`src/rtl/bsc_stub_sink.sv`:
```
// Stub valid/ready sink: terminates NUM_CH streams with a selectable ready pattern
// and keeps a saturating beat count, sticky overflow flag and data signature per channel.
module bsc_stub_sink #(
    parameter int unsigned NUM_CH       = 1,
    parameter int unsigned WIDTH        = 32,
    parameter int unsigned MODE         = 0,
    parameter int unsigned READY_PERIOD = 4,
    parameter int unsigned CNT_WIDTH    = 32
) (
    input  logic                        clk,
    input  logic                        reset,
    input  logic                        clear,
    input  logic [NUM_CH-1:0]           in_valid,
    input  logic [NUM_CH*WIDTH-1:0]     in_data,
    output logic [NUM_CH-1:0]           in_ready,
    output logic [NUM_CH*CNT_WIDTH-1:0] beat_count,
    output logic [NUM_CH*WIDTH-1:0]     signature,
    output logic [NUM_CH-1:0]           overflow
);

    if (MODE > 2 || NUM_CH == 0 || WIDTH == 0 || READY_PERIOD == 0 || CNT_WIDTH == 0)
    begin : g_param_check
        $error("bsc_stub_sink: illegal parameter combination");
    end

    localparam int unsigned PhaseWidth = (READY_PERIOD > 1) ? $clog2(READY_PERIOD) : 1;
    localparam logic [PhaseWidth-1:0] PhaseLast = PhaseWidth'(READY_PERIOD - 1);

    logic [PhaseWidth-1:0] phase_q, phase_d;
    logic                  mode_ready;
    logic                  ready;

    always_comb begin
        phase_d = phase_q;
        if (clear) begin
            phase_d = '0;
        end else if (phase_q == PhaseLast) begin
            phase_d = '0;
        end else begin
            phase_d = phase_q + PhaseWidth'(1);
        end
    end

    always_ff @(posedge clk or posedge reset) begin
        if (reset) begin
            phase_q <= '0;
        end else begin
            phase_q <= phase_d;
        end
    end

    always_comb begin
        mode_ready = 1'b0;
        if (MODE == 0) begin
            mode_ready = 1'b1;
        end else if (MODE == 1) begin
            mode_ready = (phase_q == PhaseLast);
        end
    end

    // Gating with reset keeps ready low for the whole reset pulse, even when phase decodes true.
    assign ready    = mode_ready & ~clear & ~reset;
    assign in_ready = {NUM_CH{ready}};

    for (genvar c = 0; c < NUM_CH; c++) begin : g_ch
        logic [CNT_WIDTH-1:0] cnt_q, cnt_d;
        logic [WIDTH-1:0]     sig_q, sig_d;
        logic                 ovf_q, ovf_d;
        logic [WIDTH-1:0]     data;
        logic                 beat;

        assign data = in_data[c*WIDTH +: WIDTH];
        assign beat = in_valid[c] & ready;

        always_comb begin
            cnt_d = cnt_q;
            sig_d = sig_q;
            ovf_d = ovf_q;
            if (clear) begin
                cnt_d = '0;
                sig_d = '0;
                ovf_d = 1'b0;
            end else if (beat) begin
                if (&cnt_q) begin
                    ovf_d = 1'b1;
                end else begin
                    cnt_d = cnt_q + CNT_WIDTH'(1);
                end
                // Rotate-left by one; collapses to identity when WIDTH is 1.
                sig_d = ((sig_q << 1) | (sig_q >> (WIDTH - 1))) ^ data;
            end
        end

        always_ff @(posedge clk or posedge reset) begin
            if (reset) begin
                cnt_q <= '0;
                sig_q <= '0;
                ovf_q <= 1'b0;
            end else begin
                cnt_q <= cnt_d;
                sig_q <= sig_d;
                ovf_q <= ovf_d;
            end
        end

        assign beat_count[c*CNT_WIDTH +: CNT_WIDTH] = cnt_q;
        assign signature[c*WIDTH +: WIDTH]          = sig_q;
        assign overflow[c]                          = ovf_q;
    end

endmodule

```
`config.mk`:
```
export PLATFORM = asap7
export DESIGN_NAME = bsc_stub_sink
export DESIGN_NICKNAME = d
export VERILOG_FILES = /design/src/rtl/bsc_stub_sink.sv
export SDC_FILE = /design/constraint.sdc
export NUM_CORES = 1
export LEC_CHECK = 0
export BUFFER_PORTS_ARGS = -buffer_cell BUFx2_ASAP7_75t_R
export CORE_MARGIN = 1.5
export CORE_UTILIZATION = 60
export CORNER = WC
export CTS_BUF_LIST = BUFx4_ASAP7_75t_R BUFx8_ASAP7_75t_R BUFx16f_ASAP7_75t_R
export DETAILED_ROUTE_END_ITERATION = 7
export PLACE_DENSITY = 0.92
export RECOVER_POWER = 25
export SYNTH_ARGS = -nofsm -noshare
export SYNTH_HDL_FRONTEND = slang
export SYNTH_SLANG_ARGS = --single-unit
```
`constraint.sdc`:
```
# times in ps, capacitances in fF
create_clock -name clk -period 1150 [get_ports clk]
set_input_delay 57.5 -clock clk [delete_from_list [all_inputs] [get_ports clk]]
set_output_delay 57.5 -clock clk [all_outputs]
set_load 1 [all_outputs]
```
`asap7_excerpts/config.mk`:
```
# Some lines of asap7/config.mk
# The design's config.mk overrides what is set with ?=.
export DONT_USE_CELLS          = *x1p*_ASAP7* *xp*_ASAP7*
export DONT_USE_CELLS          += SDF* ICG*
export IO_PLACER_H             ?= M4
export IO_PLACER_V             ?= M5
export MIN_ROUTING_LAYER       ?= M2
export MIN_CLK_ROUTING_LAYER   ?= M4
export MAX_ROUTING_LAYER       ?= M7
```
`asap7_excerpts/tech.lef`:
```
# Some lines of asap7/lef/asap7_tech_1x_201209.lef
LAYER M2
  TYPE ROUTING ;
  DIRECTION HORIZONTAL ;
  WIDTH 0.018 ;
  PITCH 0.045 0.036 ;
END M2
LAYER M3
  TYPE ROUTING ;
  DIRECTION VERTICAL ;
  PITCH 0.036 ;
  WIDTH 0.018 ;
END M3
LAYER M4
  TYPE ROUTING ;
  DIRECTION HORIZONTAL ;
  PITCH 0.048 ;
  WIDTH 0.024 ;
END M4
LAYER M5
  TYPE ROUTING ;
  DIRECTION VERTICAL ;
  PITCH 0.048 ;
  WIDTH 0.024 ;
END M5
LAYER M6
  TYPE ROUTING ;
  DIRECTION HORIZONTAL ;
  PITCH 0.064 ;
  WIDTH 0.032 ;
END M6
LAYER M7
  TYPE ROUTING ;
  DIRECTION VERTICAL ;
  PITCH 0.064 ;
  WIDTH 0.032 ;
  TYPE ROUTING ;
  DIRECTION VERTICAL ;
END M7
# Some lines of asap7/lef/asap7sc7p5t_28_R_1x_220121a.lef
SITE asap7sc7p5t
  CLASS CORE ;
  SIZE 0.054 BY 0.270 ;
END asap7sc7p5t
```
`asap7_excerpts/setRC.tcl`:
```
# Some lines of asap7/setRC.tcl
# kohm/um and fF/um, for estimates until the routed wires are extracted.
set_layer_rc -layer M2 -resistance 4.62311E-02 -capacitance 1.84542E-01
set_layer_rc -layer M3 -resistance 3.63251E-02 -capacitance 1.53955E-01
set_layer_rc -layer M4 -resistance 2.03083E-02 -capacitance 1.89434E-01
set_layer_rc -layer M5 -resistance 1.93005E-02 -capacitance 1.71593E-01
set_layer_rc -layer M6 -resistance 1.18619E-02 -capacitance 1.76146E-01
set_layer_rc -layer M7 -resistance 1.25311E-02 -capacitance 1.47030E-01
set_wire_rc -signal -resistance 3.23151E-02 -capacitance 1.73323E-01
set_wire_rc -clock -resistance 5.13971E-02 -capacitance 1.44549E-01
```
`asap7_excerpts/cells.lib`:
```
/* Excerpt of the cell library that the flow read, with its values unchanged. It holds, for a
   selection of cell families, the type with the most total area after synthesis of the first run.
   It also covers part of the worst setup path after synthesis of the first run. Some of that path's
   arcs have their delay table, in full. The other tables are samples, cut to their first index
   points. All files have the units and conditions of the first. Other cells, attributes and tables
   are omitted. */
/* asap7/lib/NLDM/asap7sc7p5t_AO_RVT_SS_nldm_211120.lib.gz */
library (asap7sc7p5t_AO_RVT_SS_nldm_211120) {
  delay_model : table_lookup;
  capacitive_load_unit (1,ff);
  leakage_power_unit : "1pW";
  time_unit : "1ps";
  voltage_unit : "1V";
  input_threshold_pct_fall : 50;
  input_threshold_pct_rise : 50;
  nom_temperature : 100;
  nom_voltage : 0.63;
  output_threshold_pct_fall : 50;
  output_threshold_pct_rise : 50;
  slew_lower_threshold_pct_fall : 10;
  slew_lower_threshold_pct_rise : 10;
  slew_upper_threshold_pct_fall : 90;
  slew_upper_threshold_pct_rise : 90;
  operating_conditions (PVT_0P63V_100C) {
    process : 1;
    temperature : 100;
    voltage : 0.63;
  }
  lu_table_template (delay_template_7x7_x1) {
    variable_1 : input_net_transition;
    variable_2 : total_output_net_capacitance;
  }
  cell (AO21x1_ASAP7_75t_R) {
    area : 0.08748;
    pin (Y) {
      direction : output;
      function : "(A1 * A2) + (B)";
      timing () {
        related_pin : "A2";
        timing_sense : positive_unate;
        timing_type : combinational;
        cell_rise (delay_template_7x7_x1) {
          index_1 ("5, 10, 20, 40, 80, 160, 320");
          index_2 ("0.72, 1.44, 2.88, 5.76, 11.52, 23.04, 46.08");
          values ( \
            "24.4655, 29.6977, 39.3113, 57.8986, 94.7772, 168.357, 315.449", \
            "25.9485, 31.1672, 40.7861, 59.387, 96.265, 169.87, 316.949", \
            "29.2245, 34.4322, 44.0687, 62.605, 99.4946, 173.092, 320.203", \
            "34.8006, 40.0565, 49.6817, 68.3356, 105.252, 178.875, 325.962", \
            "42.3147, 47.6701, 57.4692, 76.366, 113.337, 186.941, 334.056", \
            "53.1456, 58.6693, 68.5221, 87.3676, 124.479, 198.424, 345.4", \
            "67.5889, 73.6681, 83.787, 102.76, 139.896, 213.751, 361.178" \
          );
        }
      }
    }
    pin (A1) {
      direction : input;
      capacitance : 0.514506;
    }
    pin (A2) {
      direction : input;
      capacitance : 0.528252;
    }
    pin (B) {
      direction : input;
      capacitance : 0.529141;
    }
  }
}
/* asap7/lib/NLDM/asap7sc7p5t_INVBUF_RVT_SS_nldm_220122.lib.gz */
library (asap7sc7p5t_INVBUF_RVT_SS_nldm_211120) {
  lu_table_template (delay_template_7x7_x1) {
    variable_1 : input_net_transition;
    variable_2 : total_output_net_capacitance;
  }
  cell (BUFx6f_ASAP7_75t_R) {
    area : 0.1458;
    pin (Y) {
      direction : output;
      function : "A";
      timing () {
        related_pin : "A";
        timing_sense : positive_unate;
        timing_type : combinational;
        cell_rise (delay_template_7x7_x1) {
          index_1 ("5, 10, 20, 40, 80, 160, 320");
          index_2 ("2.88, 5.76, 11.52, 23.04, 46.08, 92.16, 184.32");
          values ( \
            "20.5335, 24.3213, 31.0418, 43.7513, 68.6791, 118.332, 217.476", \
            "22.4354, 26.2877, 32.9521, 45.683, 70.6435, 120.283, 219.439", \
            "26.0903, 29.8465, 36.5101, 49.2132, 74.2049, 123.891, 223.056", \
            "32.6793, 36.4116, 43.1712, 55.8653, 80.8319, 130.511, 229.672", \
            "41.9632, 45.89, 52.7456, 65.4894, 90.5078, 140.126, 239.295", \
            "55.0518, 59.2984, 66.3618, 79.146, 104.113, 153.693, 252.871", \
            "72.2747, 77.3622, 84.9622, 97.9026, 122.668, 172.183, 271.924" \
          );
        }
      }
    }
    pin (A) {
      direction : input;
      capacitance : 1.11924;
    }
  }
}
/* asap7/lib/NLDM/asap7sc7p5t_OA_RVT_SS_nldm_211120.lib.gz */
library (asap7sc7p5t_OA_RVT_SS_nldm_211120) {
  cell (OA211x2_ASAP7_75t_R) {
    area : 0.11664;
    leakage_power () {
      value : 2244.72;
    }
    pin (Y) {
      direction : output;
      function : "(A1 * B * C) + (A2 * B * C)";
    }
    pin (A1) {
      direction : input;
      capacitance : 0.452518;
    }
    pin (A2) {
      direction : input;
      capacitance : 0.481403;
    }
    pin (B) {
      direction : input;
      capacitance : 0.364942;
    }
    pin (C) {
      direction : input;
      capacitance : 0.375156;
    }
  }
}
/* asap7/lib/NLDM/asap7sc7p5t_SEQ_RVT_SS_nldm_220123.lib */
library (asap7sc7p5t_SEQ_RVT_SS_nldm_220123) {
  lu_table_template (delay_template_7x7) {
    variable_1 : input_net_transition;
    variable_2 : total_output_net_capacitance;
  }
  power_lut_template (passive_power_template_7x1) {
    variable_1 : input_transition_time;
  }
  cell (DFFASRHQNx1_ASAP7_75t_R) {
    area : 0.37908;
    leakage_power () {
      value : 4004.39;
    }
    pin (QN) {
      direction : output;
      function : "IQN";
      timing () {
        related_pin : "CLK";
        timing_sense : non_unate;
        timing_type : rising_edge;
        cell_fall (delay_template_7x7) {
          index_1 ("5, 10, 20, 40, 80, 160, 320");
          index_2 ("0.72, 1.44, 2.88, 5.76, 11.52, 23.04, 46.08");
          values ( \
            "80.3453, 89.6984, 103.894, 124.444, 157.11, 215.258, 327.35", \
            "82.1774, 91.5516, 105.75, 126.286, 158.988, 217.08, 329.112", \
            "85.879, 95.2297, 109.433, 129.978, 162.66, 220.817, 332.963", \
            "92.7843, 102.134, 116.347, 136.878, 169.595, 227.733, 339.94", \
            "103.8, 113.186, 127.4, 147.952, 180.674, 238.76, 350.848", \
            "119.48, 128.851, 143.06, 163.615, 196.357, 254.443, 366.515", \
            "141.763, 151.05, 165.217, 185.76, 218.484, 276.574, 388.898" \
          );
        }
      }
    }
    pin (CLK) {
      direction : input;
      capacitance : 0.433982;
      internal_power () {
        when : "(!D * !RESETN * !SETN * !QN)";
        rise_power (passive_power_template_7x1) {
          index_1 ("5, 10, 20");
          values ( \
            "0.212268, 0.210696, 0.208206" \
          );
        }
      }
    }
    pin (D) {
      direction : input;
      capacitance : 0.527811;
    }
    pin (RESETN) {
      direction : input;
      capacitance : 0.704025;
    }
    pin (SETN) {
      direction : input;
      capacitance : 1.02641;
    }
    ff (IQN,IQNN) {
      clear : "!SETN";
      clocked_on : "CLK";
      next_state : "!D";
      preset : "!RESETN";
    }
  }
}
/* asap7/lib/NLDM/asap7sc7p5t_SIMPLE_RVT_SS_nldm_211120.lib.gz */
library (asap7sc7p5t_SIMPLE_RVT_SS_nldm_211120) {
  cell (XNOR2x2_ASAP7_75t_R) {
    area : 0.16038;
    leakage_power () {
      value : 3279.96;
    }
    pin (Y) {
      direction : output;
      function : "(A * B) + (!A * !B)";
    }
    pin (A) {
      direction : input;
      capacitance : 0.902191;
    }
    pin (B) {
      direction : input;
      capacitance : 0.858791;
    }
  }
}
```
Word-level counts from Yosys, hierarchy flattened
Index checks and enable logic that the tools add are counted.

Word-level logic and storage cells: 24. Bits in registers: 65. Input bits: 36. Output and inout bits: 66.

Muxes and demuxes: 8. Equality and inequality tests: 1. Add/subtract/negate cells: 1. Reduce and logical (&&, ||, !) cells: 5. Bitwise operators: 6.

Operators by type and width (number): $mux W32 (5); $add A32 B1 Y32 const B (1); $or A32 B1 Y32 (1); $reduce_and A32 Y1 (1); $xor A32 B32 Y32 (1); $reduce_and A2 Y1 (2); $reduce_bool A2 Y1 (2); $mux W1 (3); $and A1 B1 Y1 (2); $ne A2 B2 Y1 const B (1); $not A1 Y1 (2).

Logic depth before layout (Yosys ltp)
Gate-level depths: netlist of the first run.

Depth in word-level cells: 5. Mapped depth: 9. Depth with buffers taken out: 6.

Worst setup path before layout of the first run
OpenSTA, ideal clock, no wires.

Kind: register to register. From: reg g_ch[0].cnt_q[0], in the netlist beat_count[0]. To: reg g_ch[0].cnt_q[22], in the netlist beat_count[22]. Required time: 1117.6 ps. Setup time: 32.4 ps. Cell stages (with the launch flop): 9. Slack: 599.4 ps. Path buffers: 2. Arrival time: 518.2 ps. Period minus slack after synthesis: 550.6 ps. Path through: DFFASRHQNx1 -> OR4x2 -> OR4x1 -> BUFx6f -> OR4x1 -> AOI211x1 -> AO21x1 -> OA211x2 -> BUFx6f.

Cells in the longest elaborated chain, start to end: 4. Elaborated cells between the ends (all ways): 7. Those cells by class: add/sub (1); eq/ne (1); mux (3); reduce/logical (2).

RTL lines: start, declared (line 66) `logic [CNT_WIDTH-1:0] cnt_q, cnt_d;`; start signal, assigned (line 100) `cnt_q <= cnt_d;`; $add A32 B1 Y32 (line 87) `cnt_d = cnt_q + CNT_WIDTH'(1);`; $mux W32 (line 84) `if (&cnt_q) begin`; $mux W32 (line 83) `end else if (beat) begin`; $mux W32 (line 79) `if (clear) begin`.

Parallel ways exist; a longest one is shown, timed or not. The select of a mux whose other input is x is not followed. A chain may end at the register's enable or synchronous reset.

Final worst setup path of the first run
From: in reset. To: reg g_ch[0].cnt_q[4], in the netlist beat_count[4].

Cells in the longest elaborated chain, start to end: 5.

RTL lines: start, declared (line 11) `input logic reset,`; $not A1 Y1 (line 62) `assign ready = mode_ready & ~clear & ~reset;`; $and A1 B1 Y1 (line 62); $and A1 B1 Y1 (line 73) `assign beat = in_valid[c] & ready;`; $reduce_bool A2 Y1 (no source line); $reduce_and A2 Y1 (no source line).

Every way passes these cells.

The excerpt's cells in the synthesized netlist of the first run
Instances and area: DFFASRHQNx1 (number 65, area of all instances 24.640 um^2); XNOR2x2 (number 37, area of all instances 5.934 um^2); OA211x2 (number 37, area of all instances 4.316 um^2); AO21x1 (number 41, area of all instances 3.587 um^2); BUFx6f (number 4, area of all instances 0.583 um^2); types not in the excerpt (29) (number 235, area of all instances 18.823 um^2); all cells (number 419, area of all instances 57.883 um^2).

Worst setup path after synthesis of the first run, arc by arc
OpenSTA, ideal clock, no wires.

Kind: register to register. Clock arrival at the launching flip-flop: 0.0 ps.

Arc by arc: DFFASRHQNx1 (pins CLK to QN, transitions rise to fall, slew at the input 0.0 ps, load capacitance 3.09 fF, cell delay 103.5 ps); OR4x2 (pins A to Y, transitions fall to fall, slew at the input 62.1 ps, load capacitance 4.42 fF, cell delay 90.2 ps); OR4x1 (pins D to Y, transitions fall to fall, slew at the input 44.2 ps, load capacitance 1.63 fF, cell delay 71.1 ps); BUFx6f (pins A to Y, transitions fall to fall, slew at the input 32.7 ps, load capacitance 7.81 fF, cell delay 38.6 ps); OR4x1 (pins C to Y, transitions fall to fall, slew at the input 20.7 ps, load capacitance 3.02 fF, cell delay 76.0 ps); AOI211x1 (pins B to Y, transitions fall to rise, slew at the input 45.8 ps, load capacitance 1.91 fF, cell delay 39.9 ps); AO21x1 (pins A2 to Y, transitions rise to rise, slew at the input 59.0 ps, load capacitance 0.36 fF, cell delay 35.8 ps); OA211x2 (pins B to Y, transitions rise to rise, slew at the input 14.0 ps, load capacitance 1.12 fF, cell delay 39.9 ps); BUFx6f (pins A to Y, transitions rise to rise, slew at the input 20.4 ps, load capacitance 0.53 fF, cell delay 23.2 ps).

Arrival time: 518.2 ps. Required time: 1117.6 ps. Slack: 599.4 ps.

==> run summary, run 1 <==
The via count of the first global-routing pass is 3820. Traced cell by cell, the critical path runs through BUFx2, INVx1, NAND2x2, AO21x2, OA21x2, AOI211x1. The first routing iteration left 144 violations. Kind of path behind the tightest hold check: primary input to register. The final clock period utilization by the worst path is 0.6838.

By startpoint and endpoint, the worst setup path is classified as primary input to register. In this run the deepest clock path goes through 2 buffers. The share of total power in sequential cells came out at 0.393. Registers take 24.64 sq um.

The tools report the endpoint type of the worst setup path as a register. The detail route stage leaves a number of antenna-violating nets equal to 0. Data arrives at the worst endpoint at 837 ps.

Using the TritonRoute via totals, the vias-per-cell ratio works out to 6.797. The clock skew after layout was 6.885 ps. The share of final-layout standard cells stronger than drive strength 1 was 0.4196; the wire length on M3 was 567 um. After synthesis, the mean cell area works out to 0.1381 sq um.

Derived from the worst setup path, the maximum achievable clock frequency is 1272 MHz. The number of setup buffers added after CTS was 0; the count of final setup violators was 0. In this run the power density over the cells is 1341 mW/mm^2. At the placement stage, the worst setup path has a slack of 523.3 ps. 0 antenna diodes ended up in the layout. The H-tree generated during clock tree synthesis spans 3 levels.

The minimum setup slack in the final design is 363.6 ps, and the clock-pin slew reported for the worst setup and hold paths after clock tree synthesis is 31 ps. The commonest cells after synthesis are INVx1_ASAP7_75t_R (68), DFFASRHQNx1_ASAP7_75t_R (65), BUFx2_ASAP7_75t_R (53). The placeable core region came out at 92.36 sq um.

The most used flip-flop cell after synthesis is DFFASRHQNx1_ASAP7_75t_R. Sum of net half-perimeters after detailed placement: 864.4 um. The overall global routing resource usage was 0.08575. Fill cells in the final layout number 460.

The tools report the reported max-cap violation count as 1. The wire length of the first global-routing pass came out at 1865 um. The net switching power is 0.02979 mW. The top cell type's share of synthesized area was 0.4257. The post-cts sizing count was 0.

The largest individual stage delay along the critical path comes from the cell INVx1_ASAP7_75t_R. The cell area that synthesis handed to floorplanning was 57.88 sq um. The cell sitting at the root of the clock tree is a BUFx4_ASAP7_75t_R. The combinational group share of total power was 0.231; the number of rows in the core area was 35. The count of port buffers added during placement was 101; the wire length on M4 was 140 um. Summed over all failing endpoints, the final setup total negative slack is 0 ps. For this run, the slowest stage of the critical path takes 316 ps.

102 I/O pins were placed. The first TritonRoute pass finished after 4 iterations. Effective utilization at floorplan: 0.6267. Routability-driven placement finished with a final weighted congestion of 0.5331.

The die is 12.82 um wide. At the pin with the least slew margin, the transition time is 763.4 ps. The async set-reset flop share out of synthesis is 1.000. Summed over all layers, the global routing overflow is 0. For the distinct cell type count of the synthesized netlist, the log shows 34. Proportion of synthesized chip area in sequential cells: 0.4257. TritonCTS built the clock tree.

Clock network power share: 0.376. STA classifies the critical path startpoint as a primary input. Worst-path maximum fanout: 67. After detailed routing, the average wire length per cell comes to 1.915 um. Area enclosed by the die boundary: 164.4 sq um. The final reports fail on max-capacitance violations, max-slew violations. The floorplan step set the die height to 12.82 um. In the routed design, unresolved DRC markers number 0.

The pin count of the biggest net entering global routing is 68. The logs give 90 ps for the latest clock arrival within the worst-skew pair and 1170 um for the aggregate routed wire length. The relative slew slack is -1.386, and the number of sinks driven by the clock tree is 65. The run finished, with violations left.

Setup repair after global routing left no endpoint under its margin. The footprint of the multi-input gates is 25.38 sq um, and the largest voltage drop on the vdd net is 0.5532 mV. The logs give 110 for the number of pins with negative max-slew slack in the final report and 0.05926 mW for the internal power.

Sorting the synthesized cells by area gives the leading types as DFFASRHQNx1_ASAP7_75t_R (43%), XNOR2x2_ASAP7_75t_R (10%), OA211x2_ASAP7_75t_R (7.5%), BUFx2_ASAP7_75t_R (6.7%), AO21x1_ASAP7_75t_R (6.2%). The library cell with the largest summed area after synthesis is DFFASRHQNx1_ASAP7_75t_R. The layout overhead on the synthesized area works out to 15.64%. Hold repair after CTS inserted 0 buffers. STA puts the critical path data required time at 1201 ps. In the post-synthesis netlist, the cell with the most instances is INVx1_ASAP7_75t_R. The run gives 698.6 nW as the static leakage. In the final design database the tool counted 572 nets. The final count of hold timing violations is 0, and the switching share of power is 0.3319. Synthesis handed over a netlist of 419 instances. Final hold analysis gives a worst-case slack of 16.40 ps.

In this design, the largest share of critical-path delay is due to buffers and inverters. Together, buffers and inverters on the worst path number 2. After synthesis the netlist holds a flip-flop and latch count of 65. After detailed routing, the wire length on M2 is 419 um.

The smallest clock period supported by the final layout is computed as 786.4 ps. The run gives 4153 as the count of vias placed by the detailed router. The total of warnings raised by yosys was 1.

In this run, CTS created clock tree buffers numbering 9.
==> stage by stage <==
step	std cells	utilization	cell area [sq um]	power (mW)
floorplan	483	-	60.68	0.05347
global placement	595	0.7089	65.48	0.05628
detailed placement	595	0.7089	65.48	0.05658
CTS	611	0.7252	66.98	0.08975
global route	611	0.7247	66.94	0.09280
finish	611	0.7247	66.94	0.08975
==> power by group through the flow <==
| stage | combinational [mW] | clock [mW] | sequential [mW] |
|---|---|---|---|
| 2_1_floorplan | 0.0175 | 0 | 0.0360 |
| 3_3_place_gp | 0.0202 | 0 | 0.0361 |
| 3_5_place_dp | 0.0204 | 0 | 0.0361 |
| 4_1_cts | 0.0206 | 0.0339 | 0.0352 |
| 5_1_grt | 0.0217 | 0.0357 | 0.0354 |
| 6_report | 0.0207 | 0.0337 | 0.0353 |
==> logic make-up after synthesis <==
| logic type | synth area share |
|---|---|
| compound gates | 0.2065 |
| xor+xnor | 0.1086 |
| buf+inv | 0.1350 |
| flops | 0.4257 |
| other cells | 0.0007557 |
| simple gates | 0.1234 |
==> state kept, by name, indices dropped and copies added (netlist names) <==
register	flops
overflow	1
signature	32
beat_count	32
==> cells in the final DEF (no fill, tap or decap), drive strengths merged <==
cell,netlist,layout
BUF,60,113
INV,70,75
DFFASRHQN,65,65
TIEHI,1,65
AO21,42,42
XNOR2,39,39
OA211,37,37
OR3,15,15
AND3,14,14
OR4,14,14
NOR2,10,10
AND2,10,10
OA21,9,9
OAI21,7,7
AOI21,6,6
OR2,5,5
AOI211,5,5
OR5,2,2
NOR3,2,2
NAND2,1,1
OA33,1,1
AND5,1,1
AO211,1,1
AO32,1,1
AO33,1,1
==> final cells by class <==
cell class	instances	area share
Tie cell	65	0.04247
Timing Repair Buffer	102	0.1111
Clock buffer	11	0.01677
Multi-Input combinational cell	223	0.3792
Inverter	70	0.04618
Clock inverter	5	0.005663
Sequential cell	65	0.3681
Tap cell	70	0.03049
==> routing by layer <==
metal / share of wire / track usage
M3: 0.48 / 0.1735
M7: 0 / 0
M5: 0.036 / 0.02312
M4: 0.12 / 0.02926
M2: 0.36 / 0.1926
M6: 0 / 0
==> worst paths after layout <==
kind,from,to,slack (ps),cells after the start
max reg2reg,beat_count[0]$_DFFE_PP0P_,beat_count[12]$_DFFE_PP0P_,511,6
min reg2reg,overflow$_DFFE_PP0P_,overflow$_DFFE_PP0P_,87,1
max in group asynchronous,reset,beat_count[25]$_DFFE_PP0P_,617,3
max,reset,beat_count[4]$_DFFE_PP0P_,364,6
min,clear,beat_count[31]$_DFFE_PP0P_,16,2
min in group asynchronous,reset,signature[25]$_DFFE_PP0P_,172,2
No activity file was read; power rests on OpenSTA's default activity.
==> run 2: changes to the inputs <==
--- a/config.mk
+++ b/config.mk
@@ -7,11 +7,11 @@
 export LEC_CHECK = 0
 export BUFFER_PORTS_ARGS = -buffer_cell BUFx2_ASAP7_75t_R
 export CORE_MARGIN = 1.5
-export CORE_UTILIZATION = 60
+export CORE_UTILIZATION = 50
 export CORNER = WC
 export CTS_BUF_LIST = BUFx4_ASAP7_75t_R BUFx8_ASAP7_75t_R BUFx16f_ASAP7_75t_R
 export DETAILED_ROUTE_END_ITERATION = 7
-export PLACE_DENSITY = 0.92
+export PLACE_DENSITY = 0.82
 export RECOVER_POWER = 25
 export SYNTH_ARGS = -nofsm -noshare
 export SYNTH_HDL_FRONTEND = slang
==> constraint.sdc (replaced) <==
# times in ps, capacitances in fF
create_clock -name clk -period 680 [get_ports clk]
set_input_delay 34 -clock clk [delete_from_list [all_inputs] [get_ports clk]]
set_output_delay 34 -clock clk [all_outputs]
set_load 1 [all_outputs]
==> run 2 against run 1 <==
The run now ends clean. Clock power grew 74%. Clock-buffer cell count is 1 higher. Sequential power up 69%. Clock skew down 1.0 ps. Die area up 15%. Setup slack got worse by 290 ps. Largest cell class unchanged. Highest routed layer unchanged.
==> run summary, run 2 (synthesis results as in run 1) <==
The flow ran to the end, and the final reports show no timing, DRC or antenna violations. Wire length of the first global-routing pass: 1904 um (+2.1%). In the layout the commonest cells are BUFx2_ASAP7_75t_R (107), INVx1_ASAP7_75t_R (67), DFFASRHQNx1_ASAP7_75t_R (65), TIEHIx1_ASAP7_75t_R (65), AO21x1_ASAP7_75t_R (41). The static leakage is 706.8 nW (+1.2%), and the clock network power share is 0.385 (+0.009). The share of total power in sequential cells was 0.389 (-0.004); the transition at the pin with the smallest max-transition slack was 254.7 ps (-508.7 ps). The run gives 113.2 sq um (+23%) as the placeable core region. The tools report the antenna cell count as 0 (unchanged). The most common cell after layout, fill and taps aside is BUFx2_ASAP7_75t_R. The worst hold slack is 16.41 ps (+0.006700 ps).

The most critical setup path has its startpoint at beat_count[0]$_DFFE_PP0P_. Walking the worst path, the cells encountered are OR4x2, OR4x1, OR3x1, OA21x2, OA33x2, INVx2. The cell depth of the worst hold path was 3 (+1); the area enclosed by the die boundary was 189.3 sq um (+15%). On the critical path, the stage with the largest delay is an instance of DFFASRHQNx1_ASAP7_75t_R.

The logs give 0 (unchanged) for the count of final setup violators and 0 (unchanged) for the total overflow reported by the global router. The die boundary height is 13.76 um (+7.3%), and the latest clock arrival within the worst-skew pair is 89 ps (about the same). The worst hold path begins at clear. The pin count of the biggest net entering global routing is 77 (+13%). The tools report the area used by sequential logic in the layout as 24.64 sq um (unchanged). For the count of vias placed by the detailed router, the log shows 4093 (-1.4%).

The clock skew after layout came out at 5.889 ps (-0.9958 ps). The beginning of the worst register-to-register path is beat_count[0]$_DFFE_PP0P_. Data required time at the worst endpoint: 740 ps (-461 ps). TritonCTS built the clock tree. Clock-pin slew reported for the worst setup and hold paths after clock tree synthesis: 30 ps (about the same). The tools report the endpoint type of the worst setup path as a register. The sum of net half-perimeters after detailed placement was 874.6 um (+1.2%); the number of nets with antenna violations after routing was 0 (unchanged). The run gives 0.1529 mW (+70%) as the total power.

The effective utilization at floorplan was 0.5115 (-0.1151). The tools report the number of detailed-route iterations in the first pass as 4 (unchanged). Final count of hold timing violations: 0 (unchanged). The tools report the cell at the root of the clock tree as BUFx4_ASAP7_75t_R. The wire length per cell after detailed routing works out to 1.894 um (-1.1%). Critical path launch point type: a register.

The die width came out at 13.76 um (+7.3%). The power density over cell area is 2261 mW/mm^2 (+69%). The logs give 0 (unchanged) for the number of setup buffers added after CTS and 39 (+11%) for the number of rows in the core area. The maximum buffer depth of the clock tree was 2 (unchanged); the minimum clock period after layout was 602.3 ps.

The area growth from synthesis to layout is 16.85%. The worst reg-to-reg path cell count works out to 6 (unchanged). The switching share of power is 0.3120 (-0.01995), and the worst-path maximum fanout is 15 (-78%).

For the combinational group share of total power, the log shows 0.226 (-0.005). The number of sinks driven by the clock tree came out at 65 (unchanged). The final clock period utilization by the worst path came out at 0.8857. The tools report the destination of the worst hold path as overflow$_DFFE_PP0P_. The data arrival time of the critical path came out at 662 ps (-175 ps). The footprint of the multi-input gates was 25.38 sq um (unchanged); the via density per instance was 6.570 (-3.3%). The net switching power came out at 0.04771 mW (+60%). The worst-case register-to-register setup slack is 78 ps (-434 ps). The run gives 0.07502 (-0.01072) as the overall global routing resource usage. In this run the critical register-to-register path is captured at beat_count[12]$_DFFE_PP0P_.

Kind of path behind the tightest hold check: primary input to register. Internal power: 0.1045 mW (+76%). The run gives 9 (unchanged) as the clock buffer count from CTS. Largest delay contributor family on the critical path: simple AND/OR/NAND/NOR gates. Upper clock frequency limit: 1660 MHz.

The tools report the number of pins with negative max-slew slack in the final report as 0 (-100%). The fill cell total of the finished layout is 579 (+26%). The number of DRC violations after detailed routing is 0 (unchanged), and the critical path buffer and inverter count is 1 (-1).

For the boundary pin count, the log shows 102 (unchanged). The number of nets in the finished design is 577 (+0.87%), and the aggregate routed wire length is 1180 um (+0.85%). The run gives 0.5977 (-0.1270) as the post-layout utilization of the core. The count of port buffers added during placement was 101 (unchanged); the total number of H-tree levels was 3 (unchanged). The DRC marker count from the first detailed-route iteration was 151 (+4.9%).

The share of final-layout standard cells stronger than drive strength 1 works out to 0.4257 (+0.006095). The tools report the largest voltage drop on the vdd net as 1.177 mV (+110%). The tools report the relative slew slack as 0.2041 (+1.590).

The via count of the first global-routing pass was 3815 (-0.13%); the highest cell delay on the worst timing path was 118 ps (-199 ps). The logs give 0.5041 (-5.4%) for the routability-driven placement congestion ratio and 0 ps (unchanged) for the total negative setup slack. Setup repair after global routing left no endpoint under its margin.

The reported max-cap violation count is 0 (-1). The critical path is of the register to register type.
[run 2: cell types whose count changed in the layout (fill, tap and decap cells not counted), sizes merged]
cell	before	now
BUF	113	119
INV	75	73
[run 2: routing by layer]
layer  vias up  global-route usage  routed length, um
M2        2193              0.1760                441
M7           -                   0                  0
M1        1532                   -                  -
M6           0                   0                  0
M5           0             0.03012                 53
M4          57             0.02236                132
M3         311              0.1411                553
[run 2: what timing repair did]
item                                   CTS  global route
hold buffers                             2             0
endpoints found under the hold margin    7             0
resized for setup                        0             0
[run 2: area by class of cell]
| cell class | instances | share of cell area |
|---|---|---|
| Inverter | 70 | 0.04635 |
| Clock buffer | 12 | 0.02026 |
| Clock inverter | 3 | 0.002802 |
| Tie cell | 65 | 0.04203 |
| Timing Repair Buffer | 107 | 0.1153 |
| Tap cell | 78 | 0.03363 |
| Multi-Input combinational cell | 223 | 0.3753 |
| Sequential cell | 65 | 0.3643 |
[run 2: worst reg2reg max path, stage by stage (launching register included)]
cell                     delay [ps]
DFFASRHQNx1_ASAP7_75t_R         118
OR4x2_ASAP7_75t_R                95
OR4x1_ASAP7_75t_R                96
OR3x1_ASAP7_75t_R                88
OA21x2_ASAP7_75t_R               84
OA33x2_ASAP7_75t_R               80
INVx2_ASAP7_75t_R                13
[run 2: power by group through the flow]
stage | clock (mW) | combinational [mW] | sequential, mW
after floorplan | 0 | 0.0292 | 0.0608
after global placement | 0 | 0.0341 | 0.0609
after detailed placement | 0 | 0.0343 | 0.0611
after CTS | 0.0600 | 0.0347 | 0.0596
after global routing | 0.0633 | 0.0365 | 0.0597
final | 0.0588 | 0.0345 | 0.0596
[run 2: stage by stage]
step | setup WS, ps | std cells | area [sq um]
after floorplan | 129.4 | 483 | 60.68
after global placement | 93.11 | 606 | 65.93
after detailed placement | 85.12 | 606 | 65.93
after CTS | 79.30 | 623 | 67.64
after global routing | 60.61 | 623 | 67.64
final | 77.74 | 623 | 67.64
[run 2: how the worst max path moves through the flow]
stage / slack, ps / endpoint / cells past startpoint
2_1_floorplan: 129 / beat_count[22]$_DFFE_PP0P_ / 8
3_3_place_gp: 93 / beat_count[12]$_DFFE_PP0P_ / 6
3_5_place_dp: 85 / beat_count[12]$_DFFE_PP0P_ / 6
4_1_cts: 79 / beat_count[12]$_DFFE_PP0P_ / 6
5_1_grt: 61 / beat_count[12]$_DFFE_PP0P_ / 6
6_report: 78 / beat_count[12]$_DFFE_PP0P_ / 6
==> run 3: changes to the inputs <==
--- a/config.mk
+++ b/config.mk
@@ -16,3 +16,4 @@
 export SYNTH_ARGS = -nofsm -noshare
 export SYNTH_HDL_FRONTEND = slang
 export SYNTH_SLANG_ARGS = --single-unit
+export TNS_END_PERCENT = 100
==> constraint.sdc (replaced) <==
# times in ps, capacitances in fF
create_clock -name clk -period 680 [get_ports clk]
set_input_delay 68 -clock clk [delete_from_list [all_inputs] [get_ports clk]]
set_output_delay 68 -clock clk [all_outputs]
set_load 1 [all_outputs]
==> run 3 against run 2 <==
The flow now finishes with violations (max-slew violations). Utilization fell by 0.10 points. Register-to-register slack improved by 21 ps. Sequential power barely moved. Setup slack improved by 21 ps. Clock power barely moved. Final area fell by 0.17%. Critical path type unchanged. Largest cell class unchanged. Largest power group unchanged.
==> run summary, run 3 (synthesis results as in run 1) <==
The worst setup path is captured at a register. The run gives 576 (-0.17%) as the number of nets in the finished design. The clock buffer count from CTS is 9 (unchanged). Share of final-layout standard cells stronger than drive strength 1: 0.4239 (-0.001835).

Worst-path maximum fanout: 10 (-5). The tools report the data arrival time of the critical path as 642 ps (-20 ps). The logs give 0 (unchanged) for the total overflow reported by the global router and 3 (unchanged) for the total number of H-tree levels. For the pin count of the biggest net entering global routing, the log shows 85 (+10%). The via count of the first global-routing pass is 3905 (+2.4%), and the largest voltage drop on the vdd net is 1.226 mV (+4.1%). The aggregate routed wire length is 1198 um (+1.5%), and the data required time at the worst endpoint is 741 ps (about the same).

The antenna cell count was 0 (unchanged). The power density over cell area is 2264 mW/mm^2 (+0.12%), and the DRC marker count from the first detailed-route iteration is 111 (-26%). The kind of path behind the tightest hold check is primary input to register. The clock-pin slew reported for the worst setup and hold paths after clock tree synthesis is 32 ps (+2 ps).

The final reports fail on max-slew violations. STA classifies the critical path startpoint as a register. The relative slew slack came out at -0.5552 (-0.7593). The cell depth of the worst hold path is 2 (-1), and the count of port buffers added during placement is 101 (unchanged). The logs give 0 (unchanged) for the final count of hold timing violations and 0 (unchanged) for the post-cts sizing count. For the cell area after placement, the log shows 65.97 sq um (about the same). The wire length of the first global-routing pass came out at 1925 um (+1.1%). In the layout the commonest cells are BUFx2_ASAP7_75t_R (106), INVx1_ASAP7_75t_R (68), DFFASRHQNx1_ASAP7_75t_R (65), TIEHIx1_ASAP7_75t_R (65), AO21x1_ASAP7_75t_R (41). From synthesis to final layout, the design area changed by 16.65%. The maximum buffer depth of the clock tree is 2 (unchanged).

The startpoint of the tightest hold check path was clear. The number of pins with negative max-slew slack in the final report was 85 (+85); the static leakage was 704.3 nW (-0.35%). For the number of sinks driven by the clock tree, the log shows 65 (unchanged). The placeable core region came out at 113.2 sq um (unchanged). Terminus of the critical flop-to-flop path: beat_count[23]$_DFFE_PP0P_. The number of rows in the core area is 39 (unchanged). The run gives 0 (unchanged) as the number of DRC violations after detailed routing.

Die boundary height: 13.76 um (unchanged). The boundary pin count was 102 (unchanged). The tools report the routability-driven placement congestion ratio as 0.5092 (+1.0%). Global routing M3 resource utilization: 0.1483 (+0.007210). The flow ran to the end, but the final reports show violations.

The beginning of the worst register-to-register path is beat_count[0]$_DFFE_PP0P_. The die width is 13.76 um (unchanged), and the effective utilization at floorplan is 0.5115 (unchanged). The logs give 67.52 sq um (-0.17%) for the post-route cell area and 0.07602 (+0.0009935) for the overall global routing resource usage.

The cell at the root of the clock tree was BUFx4_ASAP7_75t_R. The final clock period utilization by the worst path works out to 0.8549 (-0.03075). TritonCTS built the clock tree. The wire length per cell after detailed routing was 1.923 um (+1.5%).

The M4 track demand over resource in global routing was 0.02257 (+0.0002052). The worst hold path terminates at overflow$_DFFE_PP0P_. The upper clock frequency limit is 1720 MHz (+3.6%), and the count of final setup violators is 0 (unchanged). The transition at the pin with the smallest max-transition slack came out at 497.7 ps (+243.0 ps).

The library cell used most frequently in the layout, excluding fill and tap cells, is BUFx2_ASAP7_75t_R. The count of vias placed by the detailed router was 4145 (+1.3%). The number of nets with antenna violations after routing is 0 (unchanged). The number of detailed-route iterations in the first pass is 3 (-1).

The worst setup path is of the register to register kind. The minimum clock period after layout is 581.3 ps (-20.91 ps), and the worst-case register-to-register setup slack is 99 ps (+21 ps). Setup repair after global routing left no endpoint under its margin. The clock skew after layout is 5.894 ps (+0.004960 ps). The layer carrying the most global-route usage is M2. The via density per instance works out to 6.653 (+1.3%). The M2 track demand over resource in global routing is 0.1734 (-0.002617), and the reported max-cap violation count is 0 (unchanged). The worst reg-to-reg path cell count is 7 (+1), and the latest clock arrival within the worst-skew pair is 90 ps (about the same).

The tools report the area enclosed by the die boundary as 189.3 sq um (unchanged). The total negative setup slack is 0 ps (unchanged), and the sum of net half-perimeters after detailed placement is 885.4 um (+1.2%).
## run 3: changes by cell type in the layout (fill, tap and decap cells not counted), sizes merged
cell	delta
INV	+2
BUF	-2
## run 3: worst max-delay path by stage
| stage | startpoint | endpoint | slack, ps | depth (start not counted) |
|---|---|---|---|---|
| 6_report | beat_count[0]$_DFFE_PP0P_ | beat_count[23]$_DFFE_PP0P_ | 99 | 7 |
| 3_5_place_dp | beat_count[0]$_DFFE_PP0P_ | beat_count[23]$_DFFE_PP0P_ | 105 | 7 |
| 3_3_place_gp | beat_count[0]$_DFFE_PP0P_ | beat_count[21]$_DFFE_PP0P_ | 120 | 7 |
| 2_1_floorplan | beat_count[0]$_DFFE_PP0P_ | beat_count[22]$_DFFE_PP0P_ | 129 | 8 |
| 5_1_grt | beat_count[0]$_DFFE_PP0P_ | beat_count[19]$_DFFE_PP0P_ | 85 | 7 |
| 4_1_cts | beat_count[0]$_DFFE_PP0P_ | beat_count[19]$_DFFE_PP0P_ | 102 | 7 |
## run 3: critical path: stages, from the launching register on
cell and delay, ps:
DFFASRHQNx1_ASAP7_75t_R 118, OR4x2_ASAP7_75t_R 95, OR4x1_ASAP7_75t_R 70, BUFx2_ASAP7_75t_R 57, OR4x1_ASAP7_75t_R 86, AOI211x1_ASAP7_75t_R 46
AO21x1_ASAP7_75t_R 42, AND3x1_ASAP7_75t_R 38
## run 3: layout make-up
class	instances	area (sq um)
Tie cell	65	2.843
Multi-Input combinational cell	223	25.38
Tap cell	78	2.274
Clock buffer	11	1.196
Inverter	70	3.091
Clock inverter	5	0.3645
Sequential cell	65	24.64
Fill cell	606	45.64
Timing Repair Buffer	106	7.727
## run 3: what timing repair did
item / CTS / global route
hold buffers: 1 / 0
endpoints found under the hold margin: 11 / 0
setup buffers: 0 / 0
## run 3: power by group
group          leakage, nW  internal, mW  switching [mW]
sequential             124        0.0571         0.00226
clock                 25.1        0.0268          0.0320
combinational          555        0.0180          0.0160
## run 3: metrics by stage
| stage | cells | utilization | power (mW) | worst slack [ps] | hold slack (ps) |
|---|---|---|---|---|---|
| finish | 623 | 0.5967 | 0.1529 | 98.66 | 24.90 |
| global route | 623 | 0.5967 | 0.1592 | 84.80 | 22.40 |
| CTS | 623 | 0.5975 | 0.1541 | 102.4 | 16.08 |
| detailed placement | 606 | 0.5830 | 0.09536 | 105.3 | 86.35 |
| global placement | 606 | 0.5830 | 0.09497 | 119.8 | 85.88 |
| floorplan | 483 | - | 0.09001 | 129.4 | 81.57 |
## run 3: routing by layer
metal  vias up  wire, um
M7           -         0
M6           0         0
M5           0        51
M4          58       120
M3         283       575
M2        2274       451
M1        1530         -
